**src/rtl/seq_pkg.sv**
```systemverilog
// Shared constants, step-action encoding and width helper for the timing sequencer.
package seq_pkg;

  localparam int unsigned FETCH_STEPS = 2;
  localparam int unsigned DECODE_STEP = 2;

  typedef enum logic [2:0] {
    ACT_HOLD,
    ACT_ABORT,
    ACT_RETIRE,
    ACT_WRAP,
    ACT_ADV
  } step_act_e;

  // Step counter width; never below one bit.
  function automatic int unsigned clog2_steps(input int unsigned n);
    if (n < 2) return 1;
    return 32'($clog2(n));
  endfunction

endpackage

```
**src/rtl/seq_timing_unit_if.sv**
```systemverilog
// Control-side bundle of the timing sequencer: stall/clear inputs, IR contents, step and decode outputs.
interface seq_timing_unit_if #(
  parameter int unsigned NUM_STEPS = 12,
  parameter int unsigned IR_W      = 16,
  parameter int unsigned OPCODE_W  = 6,
  parameter int unsigned CNT_W     = 16
);
  logic                     Enable;
  logic                     SeqClear;
  logic                     OverrunClr;
  logic [IR_W-1:0]          IRIn;
  logic [NUM_STEPS-1:0]     T;
  logic [2**OPCODE_W-1:0]   D;
  logic                     IR_Write;
  logic                     IR_LH;
  logic                     Illegal;
  logic                     Overrun;
  logic [CNT_W-1:0]         InstrCnt;

  modport master (
    output Enable, SeqClear, OverrunClr, IRIn,
    input  T, D, IR_Write, IR_LH, Illegal, Overrun, InstrCnt
  );

  modport slave (
    input  Enable, SeqClear, OverrunClr, IRIn,
    output T, D, IR_Write, IR_LH, Illegal, Overrun, InstrCnt
  );
endinterface

```
**src/rtl/onehot_decoder.sv**
```systemverilog
// Binary to one-hot decoder; select values at or above OUT_W give all zeros.
module onehot_decoder #(
  parameter int unsigned IN_W  = 4,
  parameter int unsigned OUT_W = 16
) (
  input  logic [IN_W-1:0]  sel,
  output logic [OUT_W-1:0] onehot
);

  always_comb begin
    onehot = '0;
    for (int unsigned i = 0; i < OUT_W; i++) begin
      onehot[i] = (i == 32'(sel));
    end
  end

endmodule

```
**src/rtl/seq_timing_unit.sv**
```systemverilog
// Instruction timing sequencer: one-hot step/opcode decode, two-step IR fetch, stall,
// early termination, illegal-opcode abort, sticky overrun flag and retired-instruction count.
module seq_timing_unit
  import seq_pkg::*;
#(
  parameter int unsigned NUM_STEPS   = 12,
  parameter int unsigned IR_W        = 16,
  parameter int unsigned OPCODE_W    = 6,
  parameter int unsigned NUM_OPCODES = 36,
  parameter int unsigned CNT_W       = 16
) (
  input  logic              Clock,
  input  logic              Reset,
  seq_timing_unit_if.slave  bus
);

  localparam int unsigned STEP_W = clog2_steps(NUM_STEPS);
  localparam int unsigned D_W    = 2**OPCODE_W;

  logic [STEP_W-1:0]    step_cnt, step_nxt;
  logic                 overrun_q, overrun_nxt;
  logic [CNT_W-1:0]     instr_cnt, instr_nxt;
  logic [OPCODE_W-1:0]  op;
  logic                 fetch, op_legal, illegal;
  logic [NUM_STEPS-1:0] t_vec;
  logic [D_W-1:0]       d_raw;
  logic                 unused_ir_bits;
  step_act_e            act;

  assign op             = bus.IRIn[IR_W-1 -: OPCODE_W];
  assign unused_ir_bits = ^bus.IRIn;
  assign fetch          = step_cnt < STEP_W'(FETCH_STEPS);
  assign op_legal       = 32'(op) < NUM_OPCODES;
  assign illegal        = bus.Enable && (step_cnt == STEP_W'(DECODE_STEP)) && !op_legal;

  onehot_decoder #(.IN_W(STEP_W), .OUT_W(NUM_STEPS)) u_step_dec (
    .sel    (step_cnt),
    .onehot (t_vec)
  );

  onehot_decoder #(.IN_W(OPCODE_W), .OUT_W(D_W)) u_op_dec (
    .sel    (op),
    .onehot (d_raw)
  );

  // Step, overrun flag and instruction counter registers.
  always_ff @(posedge Clock or negedge Reset) begin
    if (!Reset) begin
      step_cnt  <= '0;
      overrun_q <= 1'b0;
      instr_cnt <= '0;
    end else begin
      step_cnt  <= step_nxt;
      overrun_q <= overrun_nxt;
      instr_cnt <= instr_nxt;
    end
  end

  // Next-step priority: stall, abort, retire, wrap, advance.
  always_comb begin
    act         = ACT_ADV;
    step_nxt    = step_cnt;
    instr_nxt   = instr_cnt;
    overrun_nxt = overrun_q && !bus.OverrunClr;

    if (!bus.Enable)                     act = ACT_HOLD;
    else if (illegal)                    act = ACT_ABORT;
    else if (bus.SeqClear && !fetch)     act = ACT_RETIRE;
    else if (step_cnt == STEP_W'(NUM_STEPS-1)) act = ACT_WRAP;

    unique case (act)
      ACT_ABORT:  step_nxt = '0;
      ACT_RETIRE: begin
        step_nxt  = '0;
        instr_nxt = instr_cnt + CNT_W'(1);
      end
      ACT_WRAP: begin
        step_nxt    = '0;
        overrun_nxt = 1'b1;
      end
      ACT_ADV:    step_nxt = step_cnt + STEP_W'(1);
      default:    ;
    endcase
  end

  assign bus.T        = t_vec;
  assign bus.D        = (!fetch && op_legal) ? d_raw : '0;
  assign bus.IR_Write = bus.Enable && fetch;
  assign bus.IR_LH    = fetch && step_cnt[0];
  assign bus.Illegal  = illegal;
  assign bus.Overrun  = overrun_q;
  assign bus.InstrCnt = instr_cnt;

endmodule

```
**src/flat_wrapper.sv**
```systemverilog
// flat-port wrapper written by rule: the top's interface ports become plain ports
module seq_timing_unit_flat import seq_pkg::*;
#(
  parameter int unsigned NUM_STEPS   = 12,
  parameter int unsigned IR_W        = 16,
  parameter int unsigned OPCODE_W    = 6,
  parameter int unsigned NUM_OPCODES = 36,
  parameter int unsigned CNT_W       = 16
)
  (Clock, Reset, bus_Enable, bus_SeqClear, bus_OverrunClr, bus_IRIn, bus_T, bus_D, bus_IR_Write, bus_IR_LH, bus_Illegal, bus_Overrun, bus_InstrCnt);
  seq_timing_unit_if #(.NUM_STEPS(NUM_STEPS), .IR_W(IR_W), .OPCODE_W(OPCODE_W), .CNT_W(CNT_W)) bus_i ();
  input  logic Clock;
  input  logic Reset;
  input wire logic [$bits(bus_i.Enable)-1:0] bus_Enable;
  input wire logic [$bits(bus_i.SeqClear)-1:0] bus_SeqClear;
  input wire logic [$bits(bus_i.OverrunClr)-1:0] bus_OverrunClr;
  input wire logic [$bits(bus_i.IRIn)-1:0] bus_IRIn;
  output wire logic [$bits(bus_i.T)-1:0] bus_T;
  output wire logic [$bits(bus_i.D)-1:0] bus_D;
  output wire logic [$bits(bus_i.IR_Write)-1:0] bus_IR_Write;
  output wire logic [$bits(bus_i.IR_LH)-1:0] bus_IR_LH;
  output wire logic [$bits(bus_i.Illegal)-1:0] bus_Illegal;
  output wire logic [$bits(bus_i.Overrun)-1:0] bus_Overrun;
  output wire logic [$bits(bus_i.InstrCnt)-1:0] bus_InstrCnt;
  assign bus_i.Enable = bus_Enable;
  assign bus_i.SeqClear = bus_SeqClear;
  assign bus_i.OverrunClr = bus_OverrunClr;
  assign bus_i.IRIn = bus_IRIn;
  assign bus_T = bus_i.T;
  assign bus_D = bus_i.D;
  assign bus_IR_Write = bus_i.IR_Write;
  assign bus_IR_LH = bus_i.IR_LH;
  assign bus_Illegal = bus_i.Illegal;
  assign bus_Overrun = bus_i.Overrun;
  assign bus_InstrCnt = bus_i.InstrCnt;
  seq_timing_unit #(.NUM_STEPS(NUM_STEPS), .IR_W(IR_W), .OPCODE_W(OPCODE_W), .NUM_OPCODES(NUM_OPCODES), .CNT_W(CNT_W)) u_core (.Clock(Clock), .Reset(Reset), .bus(bus_i));
endmodule
```
**config.mk**
```make
export PLATFORM = ihp-sg13g2
export DESIGN_NAME = seq_timing_unit_flat
export DESIGN_NICKNAME = d
export VERILOG_FILES = /design/src/rtl/seq_pkg.sv /design/src/rtl/seq_timing_unit_if.sv /design/src/rtl/onehot_decoder.sv /design/src/rtl/seq_timing_unit.sv /design/src/flat_wrapper.sv
export SDC_FILE = /design/constraint.sdc
export NUM_CORES = 1
export LEC_CHECK = 0
export ABC_AREA = 1
export BUFFER_PORTS_ARGS = -buffer_cell sg13g2_buf_1
export CORE_MARGIN = 20
export CORE_UTILIZATION = 29
export CTS_BUF_LIST = sg13g2_buf_8
export CTS_CLUSTER_SIZE = 5
export DETAILED_ROUTE_END_ITERATION = 10
export GPL_ROUTABILITY_DRIVEN = 0
export SLEW_MARGIN = 20
export SYNTH_ARGS = -nofsm -noshare
export SYNTH_HDL_FRONTEND = slang
export SYNTH_SLANG_ARGS = --single-unit
export TNS_END_PERCENT = 100
```
**constraint.sdc**
```tcl
create_clock -name Clock -period 1.3 [get_ports Clock]
set_input_delay 0.13 -clock Clock [delete_from_list [all_inputs] [get_ports Clock]]
set_output_delay 0.13 -clock Clock [all_outputs]
set_load 0.02 [all_outputs]
```
==> results of run 1 <==
## cells in the mapped netlist
master	number	area share, %
sg13g2_nand3_1	9	3.0
sg13g2_nor2b_2	2	0.95
sg13g2_and2_1	1	0.34
sg13g2_xor2_1	3	1.6
sg13g2_inv_4	3	1.2
sg13g2_nor3_2	4	2.4
sg13g2_nand2_2	3	1.2
sg13g2_nand2b_1	2	0.68
sg13g2_nand4_1	4	1.6
sg13g2_nor2_1	44	12
sg13g2_buf_1	33	8.9
sg13g2_o21ai_1	5	1.7
sg13g2_nand2_1	23	6.2
sg13g2_xnor2_1	9	4.9
sg13g2_nor3_1	15	5.1
sg13g2_nor2b_1	4	1.4
sg13g2_inv_1	23	4.7
sg13g2_dfrbpq_1	21	38
sg13g2_nor2_2	1	0.41
sg13g2_a21oi_1	4	1.4
sg13g2_nor4_1	4	1.6
sg13g2_tielo	1	0.27
## final cells by class
| cell class | count | area share [%] |
|---|---|---|
| Clock inverter | 3 | 0.456 |
| Timing Repair Buffer | 105 | 22.0 |
| Multi-Input combinational cell | 137 | 35.3 |
| Clock buffer | 5 | 3.29 |
| Sequential cell | 21 | 28.8 |
| Tie cell | 28 | 5.68 |
| Inverter | 26 | 4.41 |
## report_power, final
part | switching (mW) | internal (mW)
registers | 0.0660 | 1.06
logic | 0.563 | 0.257
clock network | 0.170 | 0.290
## critical path, cell delays in order (launching register included)
cell	delay, ps
sg13g2_dfrbpq_1	180
sg13g2_nand3_1	130
sg13g2_nor3_2	140
sg13g2_nand4_1	140
sg13g2_nor3_2	140
sg13g2_nand3_1	120
sg13g2_buf_1	100
sg13g2_nor3_2	60
sg13g2_nor2b_1	40
sg13g2_nor2_1	40
## timing repair
item	in CTS	in global routing
endpoints found under the setup margin	1	29
setup buffers	0	8
gates resized for setup	1	10
pin swaps	0	6
## worst paths after layout
path                                                          from                             endpoint  slack, ps
worst max-delay path            u_core.bus.InstrCnt[3]$_DFFE_PN0P_  u_core.bus.InstrCnt[15]$_DFFE_PN0P_        100
worst min register to register  u_core.bus.InstrCnt[4]$_DFFE_PN0P_   u_core.bus.InstrCnt[4]$_DFFE_PN0P_        290
worst max register to register  u_core.bus.InstrCnt[3]$_DFFE_PN0P_  u_core.bus.InstrCnt[15]$_DFFE_PN0P_        100
max in group asynchronous                                    Reset   u_core.bus.InstrCnt[8]$_DFFE_PN0P_        740
min in group asynchronous                                    Reset  u_core.bus.InstrCnt[13]$_DFFE_PN0P_        280
worst min-delay path                                bus_OverrunClr         u_core.bus.Overrun$_DFF_PN0_        130
## state kept, by name, indices dropped and copies added (netlist names)
name	cells
u_core.bus.InstrCnt	16
u_core.step_cnt	4
u_core.bus.Overrun	1
## logic make-up after synthesis
group / count (synthesis) / share of synthesized area, %
compound gates: 9 / 3.05
xor+xnor: 12 / 6.50
buf+inv: 59 / 14.8
flops: 21 / 38.4
other cells: 1 / 0.271
simple gates: 116 / 36.9
## metal layers
metal / up-vias / GRT usage, % / share of wire (%)
Metal1: 855 / - / -
Metal3: 20 / 7.82 / 42
Metal5: - / 0 / 0
Metal4: 0 / 0.155 / 1.9
Metal2: 652 / 13.7 / 56
==> flow_metrics.env, run 1 <==
export IMPL_via_per_inst=4.70
export IMPL_vdd_ir_drop_max_v=0.00465
export IMPL_grt_max_degree=9
export IMPL_finalNonFillerCells=325
export IMPL_final_hold_violating_endpoints=0
export IMPL_detail_route_wirelength_um=7010
export IMPL_iteration_count_of_the_initial_detailed_routing_pass=4
export IMPL_fin_util_pct=41.3
export IMPL_grt_util_all_layers_pct=5.23
export IMPL_finalSetupTns_ps=0
export IMPL_relSlewSlack_pct=91.2
export IMPL_synth_yosys_seq_area_share_pct=38.4
export IMPL_fp_row_count=24
export IMPL_tap_cell_count=0
export IMPL_final_common_cell="sg13g2_buf_1"
export IMPL_cts_inserted_buffers=5
export IMPL_drv_fanout=0
export IMPL_rsz0062_at_grt="yes"
export IMPL_route_metal4_wl_um=133
export IMPL_timing_hold_worst_class="in2reg"
export IMPL_cp_start_kind="flop"
export IMPL_hold_slack_ps=133
export IMPL_drt_antenna_violating_nets=0
export IMPL_post_route_cell_area_um2=3580
export IMPL_placement_io_buffers=78
export IMPL_final_max_slew_viols=0
export IMPL_worst_setup_hold_path_clk_slew_ps=30
export IMPL_drv_cap=0
export IMPL_antenna_found_initial=0
export IMPL_wl_metal2_um=3950
export IMPL_core_um2=8670
export IMPL_critical_path_endpoint_category="flop"
export IMPL_placed_cells=309
export IMPL_area_sequential_um2=1030
export IMPL_postPlaceCellArea_um2=3350
export IMPL_ctsLongestPathBuffers=2
export IMPL_post_drt_wl_per_cell_um=21.6
export IMPL_dieWidth_um=136
export IMPL_layout_drive_gt1_share_pct=9.85
export IMPL_final_nets=345
export IMPL_grt_pass1_vias=1544
export IMPL_fin_skew_ps=0.941
export IMPL_dp_slack_ps=99.9
export IMPL_most_common_layout_cells="sg13g2_buf_1, sg13g2_nor2_1, sg13g2_tielo"
export IMPL_hpwl_um=6040
export IMPL_cts_root_buf="sg13g2_buf_8"
export IMPL_overall_power_consumption_mw=2.41
export IMPL_insertedDiodeCount=0
export IMPL_setup_violations_final=0
export IMPL_p_leak_nw=323
export IMPL_outcome="completed"
export IMPL_route_metal3_wl_um=2930
export IMPL_drc=0
export IMPL_multiInputGateArea_um2=1260
export IMPL_worstSetupPathType="reg2reg"
export IMPL_reg2regPathDepth=9
export IMPL_final_min_period_over_clock_period_pct=92.6
export IMPL_period_needed_ps=1200
export IMPL_design_die_area_um2=18500
export IMPL_ys_warn_count=1
export IMPL_floorplan_die_height_um=136
export IMPL_synthesis_instances=218
export IMPL_starting_density_of_the_core_pct=30.9
export IMPL_layout_area_overhead_vs_synth_pct=33.7
export IMPL_ctsHoldBuffers=0
export IMPL_post_synth_instance_area_um2=2680
export IMPL_cts_htree_levels=2
export IMPL_worst_slack_ps=96.0
export IMPL_pwr_density_cell_nw_per_um2=672
export IMPL_worst_skew_pair_late_latency_ps=140
export IMPL_max_freq_mhz=831
export IMPL_timing_hold_worst_path_depth=2
export IMPL_cts_tree="done"
export IMPL_synthesis_area_per_instance_um2=12.3
export IMPL_cts_sinks=21
export IMPL_fillers=594
export IMPL_global_route_wire_length_before_repair_um=10500
export IMPL_first_iter_violations=70
export IMPL_vias=1527
export IMPL_cp_data_arrival_time_ps=1230
export IMPL_synth_lib_cells_used_distinct=22
export IMPL_worstPathMaxFanout=3
export IMPL_crit_required_ps=1320
export IMPL_top_level_ports=117
export IMPL_overflow=0
export IMPL_worst_slew_pin_transition_ps=221
export IMPL_ys_ff_latch=21
No activity file was read; power rests on OpenSTA's default activity.
==> run 2: changes to the inputs <==
==> constraint.sdc (replaced) <==
create_clock -name Clock -period 1.3 [get_ports Clock]
set_input_delay 0.195 -clock Clock [delete_from_list [all_inputs] [get_ports Clock]]
set_output_delay 0.195 -clock Clock [all_outputs]
set_load 0.02 [all_outputs]
==> run 2 against run 1 <==
Effect of this change:
- routed wire length decreased by 0.36%
- global-route usage about the same
- cell count fell by 1.2%
- core utilization is 0.27 points lower
- first-iteration DRC count fell by 31%
- sequential power about the same
- clock power down 1%
- non-clock buffer count shrank 4
- via count decreased by 1.3%
- total power down 0.29%
- die area is the same
- critical path type is now reg2out
- largest power group unchanged
- highest routed layer unchanged
==> flow_metrics.env, run 2 (synthesized netlist as in run 1, its figures left out) <==
export IMPL_outcome="completed"
export IMPL_insertedDiodeCount=0
export IMPL_overflow=0
export IMPL_timing_critical_path_cells="inv_4, nand2_2, nor2_2, inv_1, nand3_1, buf_4, buf_4, nor2_1, buf_1"
export IMPL_p_leak_nw=325
export IMPL_critical_path_endpoint_category="primary output"
export IMPL_detail_route_wirelength_um=6990
export IMPL_seq_pwr_share_pct=46.9
export IMPL_pwr_density_cell_nw_per_um2=674
export IMPL_netSwitchingPower_mw=0.787
export IMPL_final_min_period_over_clock_period_pct=93.6
export IMPL_drt_antenna_violating_nets=0
export IMPL_worstSetupPathType="reg2out"
export IMPL_worst_setup_hold_path_clk_slew_ps=30
export IMPL_top_level_ports=117
export IMPL_setup_slack_reg_to_reg_ps=130
export IMPL_reg2regPathDepth=7
export IMPL_power_clock_fraction_pct=19.0
export IMPL_timing_hold_worst_class="in2reg"
export IMPL_design_die_area_um2=18500
export IMPL_crit_reg2reg_capture="u_core.bus.InstrCnt[15]$_DFFE_PN0P_"
export IMPL_fin_util_pct=41.0
export IMPL_layout_drive_gt1_share_pct=10.9
export IMPL_first_iter_violations=48
export IMPL_final_common_cell="sg13g2_buf_1"
export IMPL_rr_startpoint="u_core.bus.InstrCnt[4]$_DFFE_PN0P_"
export IMPL_post_drt_wl_per_cell_um=21.8
export IMPL_iteration_count_of_the_initial_detailed_routing_pass=4
export IMPL_final_nets=341
export IMPL_crit_path_top_delay_cell="sg13g2_dfrbpq_2"
export IMPL_final_hold_violating_endpoints=0
export IMPL_vias=1507
export IMPL_cp_start_kind="flop"
export IMPL_drv_fanout=0
export IMPL_starting_density_of_the_core_pct=30.9
export IMPL_grt_pass1_vias=1568
export IMPL_combPwrFrac_pct=34.1
export IMPL_cts_tree="done"
export IMPL_drc=0
export IMPL_route_metal3_wl_um=2920
export IMPL_drv_cap=0
export IMPL_top_signal_layer_used="Metal4"
export IMPL_internal_power_mw=1.61
export IMPL_timing_hold_worst_start="bus_OverrunClr"
export IMPL_layout_area_overhead_vs_synth_pct=32.8
export IMPL_most_common_layout_cells="sg13g2_buf_1, sg13g2_nor2_1, sg13g2_tielo"
export IMPL_fillers=591
export IMPL_worst_skew_pair_late_latency_ps=140
export IMPL_fp_row_count=24
export IMPL_grt_max_degree=9
export IMPL_period_needed_ps=1220
export IMPL_worst_slew_pin_transition_ps=236
export IMPL_global_route_wire_length_before_repair_um=10500
export IMPL_finalSetupTns_ps=0
export IMPL_cts_sinks=21
export IMPL_tap_cell_count=0
export IMPL_cts_htree_levels=2
export IMPL_core_um2=8670
export IMPL_via_per_inst=4.69
export IMPL_relSlewSlack_pct=90.6
export IMPL_placement_io_buffers=78
export IMPL_setup_violations_final=0
export IMPL_ctsLongestPathBuffers=2
export IMPL_area_sequential_um2=1030
export IMPL_cts_inserted_buffers=5
export IMPL_critical_path_most_common_cell="sg13g2_buf_4"
export IMPL_number_of_buffers_and_inverters_on_the_critical_path=5
export IMPL_cts_root_buf="sg13g2_buf_8"
export IMPL_timing_hold_worst_path_depth=2
export IMPL_fin_skew_ps=1.65
export IMPL_multiInputGateArea_um2=1250
export IMPL_wl_metal2_um=4020
export IMPL_max_freq_mhz=821
export IMPL_timing_hold_worst_endpoint="u_core.bus.Overrun$_DFF_PN0_"
export IMPL_worstPathMaxFanout=8
export IMPL_slowest_delay_ps=200
export IMPL_crit_required_ps=1110
export IMPL_final_max_slew_viols=0
export IMPL_antenna_found_initial=0
export IMPL_vdd_ir_drop_max_v=0.00428
export IMPL_hpwl_um=6090
export IMPL_route_metal4_wl_um=52
export IMPL_dieWidth_um=136
export IMPL_grt_util_all_layers_pct=5.26
export IMPL_timing_critical_path_max_delay_family="buffers and inverters"
export IMPL_cp_data_arrival_time_ps=1020
export IMPL_rsz0062_at_grt="no"
export IMPL_largest_register_ff_count=16
export IMPL_floorplan_die_height_um=136
export IMPL_p_sw_share_pct=32.8
run 2: cell count changes in the layout (fill, tap and decap cells not counted), sizes merged:
cell / before / now
buf: 110 / 106
run 2: power by group through the flow:
stage | Clock, mW | Combinational, mW | Sequential (mW)
final | 0.455 | 0.817 | 1.13
after CTS | 0.466 | 0.817 | 1.12
after floorplan | 0 | 0.458 | 1.19
after detailed placement | 0 | 0.805 | 1.13
after global placement | 0 | 0.791 | 1.13
after global routing | 0.488 | 0.913 | 1.14
run 2: cell type report:
class / count / area share (%)
Tie cell: 28 / 5.71
Sequential cell: 21 / 29.0
Multi-Input combinational cell: 137 / 35.1
Timing Repair Buffer: 101 / 21.9
Inverter: 26 / 4.44
Clock buffer: 5 / 3.32
Clock inverter: 3 / 0.459
run 2: worst max path at each step:
stage	end	start	cells past startpoint
finish	bus_D[8]	u_core.step_cnt[2]$_DFFE_PN0P_	9
global route	bus_D[35]	u_core.step_cnt[2]$_DFFE_PN0P_	9
CTS	bus_D[3]	u_core.step_cnt[2]$_DFFE_PN0P_	9
detailed placement	bus_D[3]	u_core.step_cnt[2]$_DFFE_PN0P_	9
global placement	bus_D[17]	u_core.step_cnt[2]$_DFFE_PN0P_	9
floorplan	u_core.bus.InstrCnt[10]$_DFFE_PN0P_	u_core.step_cnt[0]$_DFFE_PN0P_	10
run 2: metal layers:
metal | vias up | global-route usage [%]
Metal5 | - | 0
Metal2 | 644 | 13.7
Metal4 | 0 | 0
Metal3 | 15 | 7.99
Metal1 | 848 | -
run 2: metrics by stage:
step | std cells | hold WS, ps | worst slack, ps | instance area (um^2) | power, mW
3_3_place_gp | 310 | 281 | 99.9 | 3360 | 1.92
3_5_place_dp | 310 | 285 | 76.7 | 3360 | 1.93
6_report | 321 | 197 | 82.6 | 3560 | 2.40
4_1_cts | 319 | 189 | 18.5 | 3510 | 2.41
5_1_grt | 321 | 211 | 0.452 | 3560 | 2.54
2_1_floorplan | 245 | 269 | 97.0 | 2870 | 1.65
run 2: timing repair:
item	4_1_cts	5_1_grt
gates resized for setup	3	13
pin swaps	0	1
endpoints found under the setup margin	20	27
gates cloned	0	0
setup buffers	1	2
hold buffers	0	0
==> run 3: changes to the inputs <==
- CELL_PAD_IN_SITES_DETAIL_PLACEMENT: unset -> 0
- CELL_PAD_IN_SITES_GLOBAL_PLACEMENT: unset -> 2
- CORE_UTILIZATION: 29 -> 25
- PLACE_DENSITY_LB_ADDON: unset -> 0.1
- TNS_END_PERCENT: 100 -> 1
- clock period: 1.3 -> 1.55 ns (I/O delays scaled with it)
==> run 3 against run 2 <==
Effect of this change:
- clock skew rose by 0.61 ps
- cell count down 1.9%
- via count shrank 4.8%
- sequential power decreased by 15%
- hold slack better by 35 ps
- non-clock buffer count down 6
- worst setup slack improved by 55 ps
- core utilization decreased by 6.6 points
- first-iteration DRC count increased by 69%
- global-route usage is 0.44 points lower
- die area grew 11%
- sequential cell count stayed put
- largest power group unchanged
==> flow_metrics.env, run 3 (synthesized netlist as in run 1, its figures left out) <==
export IMPL_outcome="completed"
export IMPL_global_route_wire_length_before_repair_um=10500
export IMPL_critical_path_endpoint_category="primary output"
export IMPL_crit_path_top_delay_cell="sg13g2_dfrbpq_1"
export IMPL_post_route_cell_area_um2=3490
export IMPL_cts_inserted_buffers=5
export IMPL_vias=1434
export IMPL_crit_required_ps=1320
export IMPL_final_hold_violating_endpoints=0
export IMPL_area_sequential_um2=1030
export IMPL_ctsHoldBuffers=0
export IMPL_final_max_slew_viols=0
export IMPL_setup_violations_final=0
export IMPL_tap_cell_count=0
export IMPL_gr_usage_metal3_pct=8.41
export IMPL_cp_start_kind="flop"
export IMPL_timing_hold_worst_class="in2reg"
export IMPL_timing_critical_path_max_delay_family="buffers and inverters"
export IMPL_ctsLongestPathBuffers=2
export IMPL_finalNonFillerCells=315
export IMPL_cts_sinks=21
export IMPL_core_um2=10100
export IMPL_post_drt_wl_per_cell_um=23.1
export IMPL_insertedDiodeCount=0
export IMPL_grt_max_degree=9
export IMPL_worstPathMaxFanout=6
export IMPL_placement_io_buffers=78
export IMPL_floorplan_die_height_um=144
export IMPL_layout_area_overhead_vs_synth_pct=30.3
export IMPL_slowest_delay_ps=210
export IMPL_fin_skew_ps=2.27
export IMPL_design_die_area_um2=20600
export IMPL_dieWidth_um=144
export IMPL_antenna_found_initial=0
export IMPL_dp_slack_ps=110
export IMPL_vdd_ir_drop_max_v=0.00676
export IMPL_drc=0
export IMPL_worst_slack_ps=138
export IMPL_most_common_layout_cells="sg13g2_buf_1, sg13g2_nor2_1, sg13g2_tielo"
export IMPL_worst_slew_pin_transition_ps=227
export IMPL_placed_cells=305
export IMPL_max_freq_mhz=708
export IMPL_detail_route_wirelength_um=7290
export IMPL_drv_fanout=0
export IMPL_postPlaceCellArea_um2=3320
export IMPL_grt_pass1_vias=1552
export IMPL_worst_skew_pair_late_latency_ps=140
export IMPL_fp_row_count=26
export IMPL_fillers=715
export IMPL_gr_busiest_metal="Metal2"
export IMPL_overflow=0
export IMPL_pwr_density_cell_nw_per_um2=567
export IMPL_timing_critical_path_cells="inv_4, nand2_2, nor2_1, inv_2, nand3_1, buf_4, buf_4, buf_1, nor2_1, buf_1"
export IMPL_multiInputGateArea_um2=1240
export IMPL_grt_util_all_layers_pct=4.82
export IMPL_grt_use_metal2_pct=11.2
export IMPL_final_nets=335
export IMPL_worstSetupPathType="reg2out"
export IMPL_p_leak_nw=421
export IMPL_final_common_cell="sg13g2_buf_1"
export IMPL_cts_root_buf="sg13g2_buf_8"
export IMPL_layout_drive_gt1_share_pct=8.25
export IMPL_cp_data_arrival_time_ps=1180
export IMPL_cts_tree="done"
export IMPL_via_per_inst=4.55
export IMPL_hpwl_um=6390
export IMPL_number_of_buffers_and_inverters_on_the_critical_path=6
export IMPL_worst_setup_hold_path_clk_slew_ps=30
export IMPL_period_needed_ps=1410
export IMPL_first_iter_violations=81
export IMPL_largest_register_ff_count=16
export IMPL_drt_antenna_violating_nets=0
export IMPL_cts_htree_levels=2
export IMPL_finalSetupTns_ps=0
export IMPL_relSlewSlack_pct=91.0
export IMPL_iteration_count_of_the_initial_detailed_routing_pass=4
export IMPL_drv_cap=0
export IMPL_rsz0062_at_grt="no"
export IMPL_overall_power_consumption_mw=1.98
export IMPL_top_level_ports=117
export IMPL_final_min_period_over_clock_period_pct=91.1
export IMPL_starting_density_of_the_core_pct=26.4
export IMPL_globalRoutemetal4Util_pct=0
==> run 3: worst paths after layout <==
| path | from | to | slack (ps) | cells past startpoint |
|---|---|---|---|---|
| min in group asynchronous | Reset | u_core.bus.InstrCnt[13]$_DFFE_PN0P_ | 380 | 1 |
| max reg2reg | u_core.step_cnt[1]$_DFFE_PN0P_ | u_core.bus.InstrCnt[12]$_DFFE_PN0P_ | 260 | 9 |
| min | bus_OverrunClr | u_core.bus.Overrun$_DFF_PN0_ | 230 | 2 |
| min reg2reg | u_core.bus.InstrCnt[10]$_DFFE_PN0P_ | u_core.bus.InstrCnt[10]$_DFFE_PN0P_ | 280 | 1 |
| max | u_core.step_cnt[2]$_DFFE_PN0P_ | bus_D[21] | 140 | 10 |
| max in group asynchronous | Reset | u_core.step_cnt[3]$_DFFE_PN0P_ | 880 | 2 |
==> run 3: cell type report <==
type	count	share of cell area [%]
tie	28	5.82
inverter	26	4.58
multi-input combinational	137	35.7
clock buffer	5	3.38
timing repair buffer	95	20.6
clock inverter	3	0.468
sequential	21	29.5
==> run 3: worst register-to-register path, stage by stage, from the launching register on <==
cell,delay (ps)
sg13g2_dfrbpq_1,180
sg13g2_buf_1,140
sg13g2_nand2_1,120
sg13g2_nor2_1,130
sg13g2_nand4_1,160
sg13g2_nand2_2,120
sg13g2_inv_1,60
sg13g2_buf_1,110
sg13g2_nand3_1,70
sg13g2_xnor2_1,90
==> run 3: layer usage <==
layer   vias to the layer above  wire length (um)
Metal1                      838                 -
Metal2                      592              3870
Metal3                        4              3420
Metal4                        0                11
Metal5                        -                 0
==> run 3: metrics by stage <==
step	utilization (%)	hold WS (ps)
CTS	34.3	229
global placement	32.7	279
finish	34.4	232
global route	34.4	238
floorplan	-	294
detailed placement	32.7	284
==> run 3: repair_timing <==
action / 4_1_cts / 5_1_grt
endpoints found under the hold margin: 0 / 0
setup endpoints to repair: 5 / 8
gates cloned: 0 / 0
resized for setup: 0 / 4
setup buffers: 2 / 0
pin swaps: 1 / 1
==> run 3: power breakdown <==
group / total, mW / switching (mW) / internal, mW
Combinational: 0.645 / 0.448 / 0.197
Sequential: 0.955 / 0.0706 / 0.884
Clock: 0.377 / 0.134 / 0.243
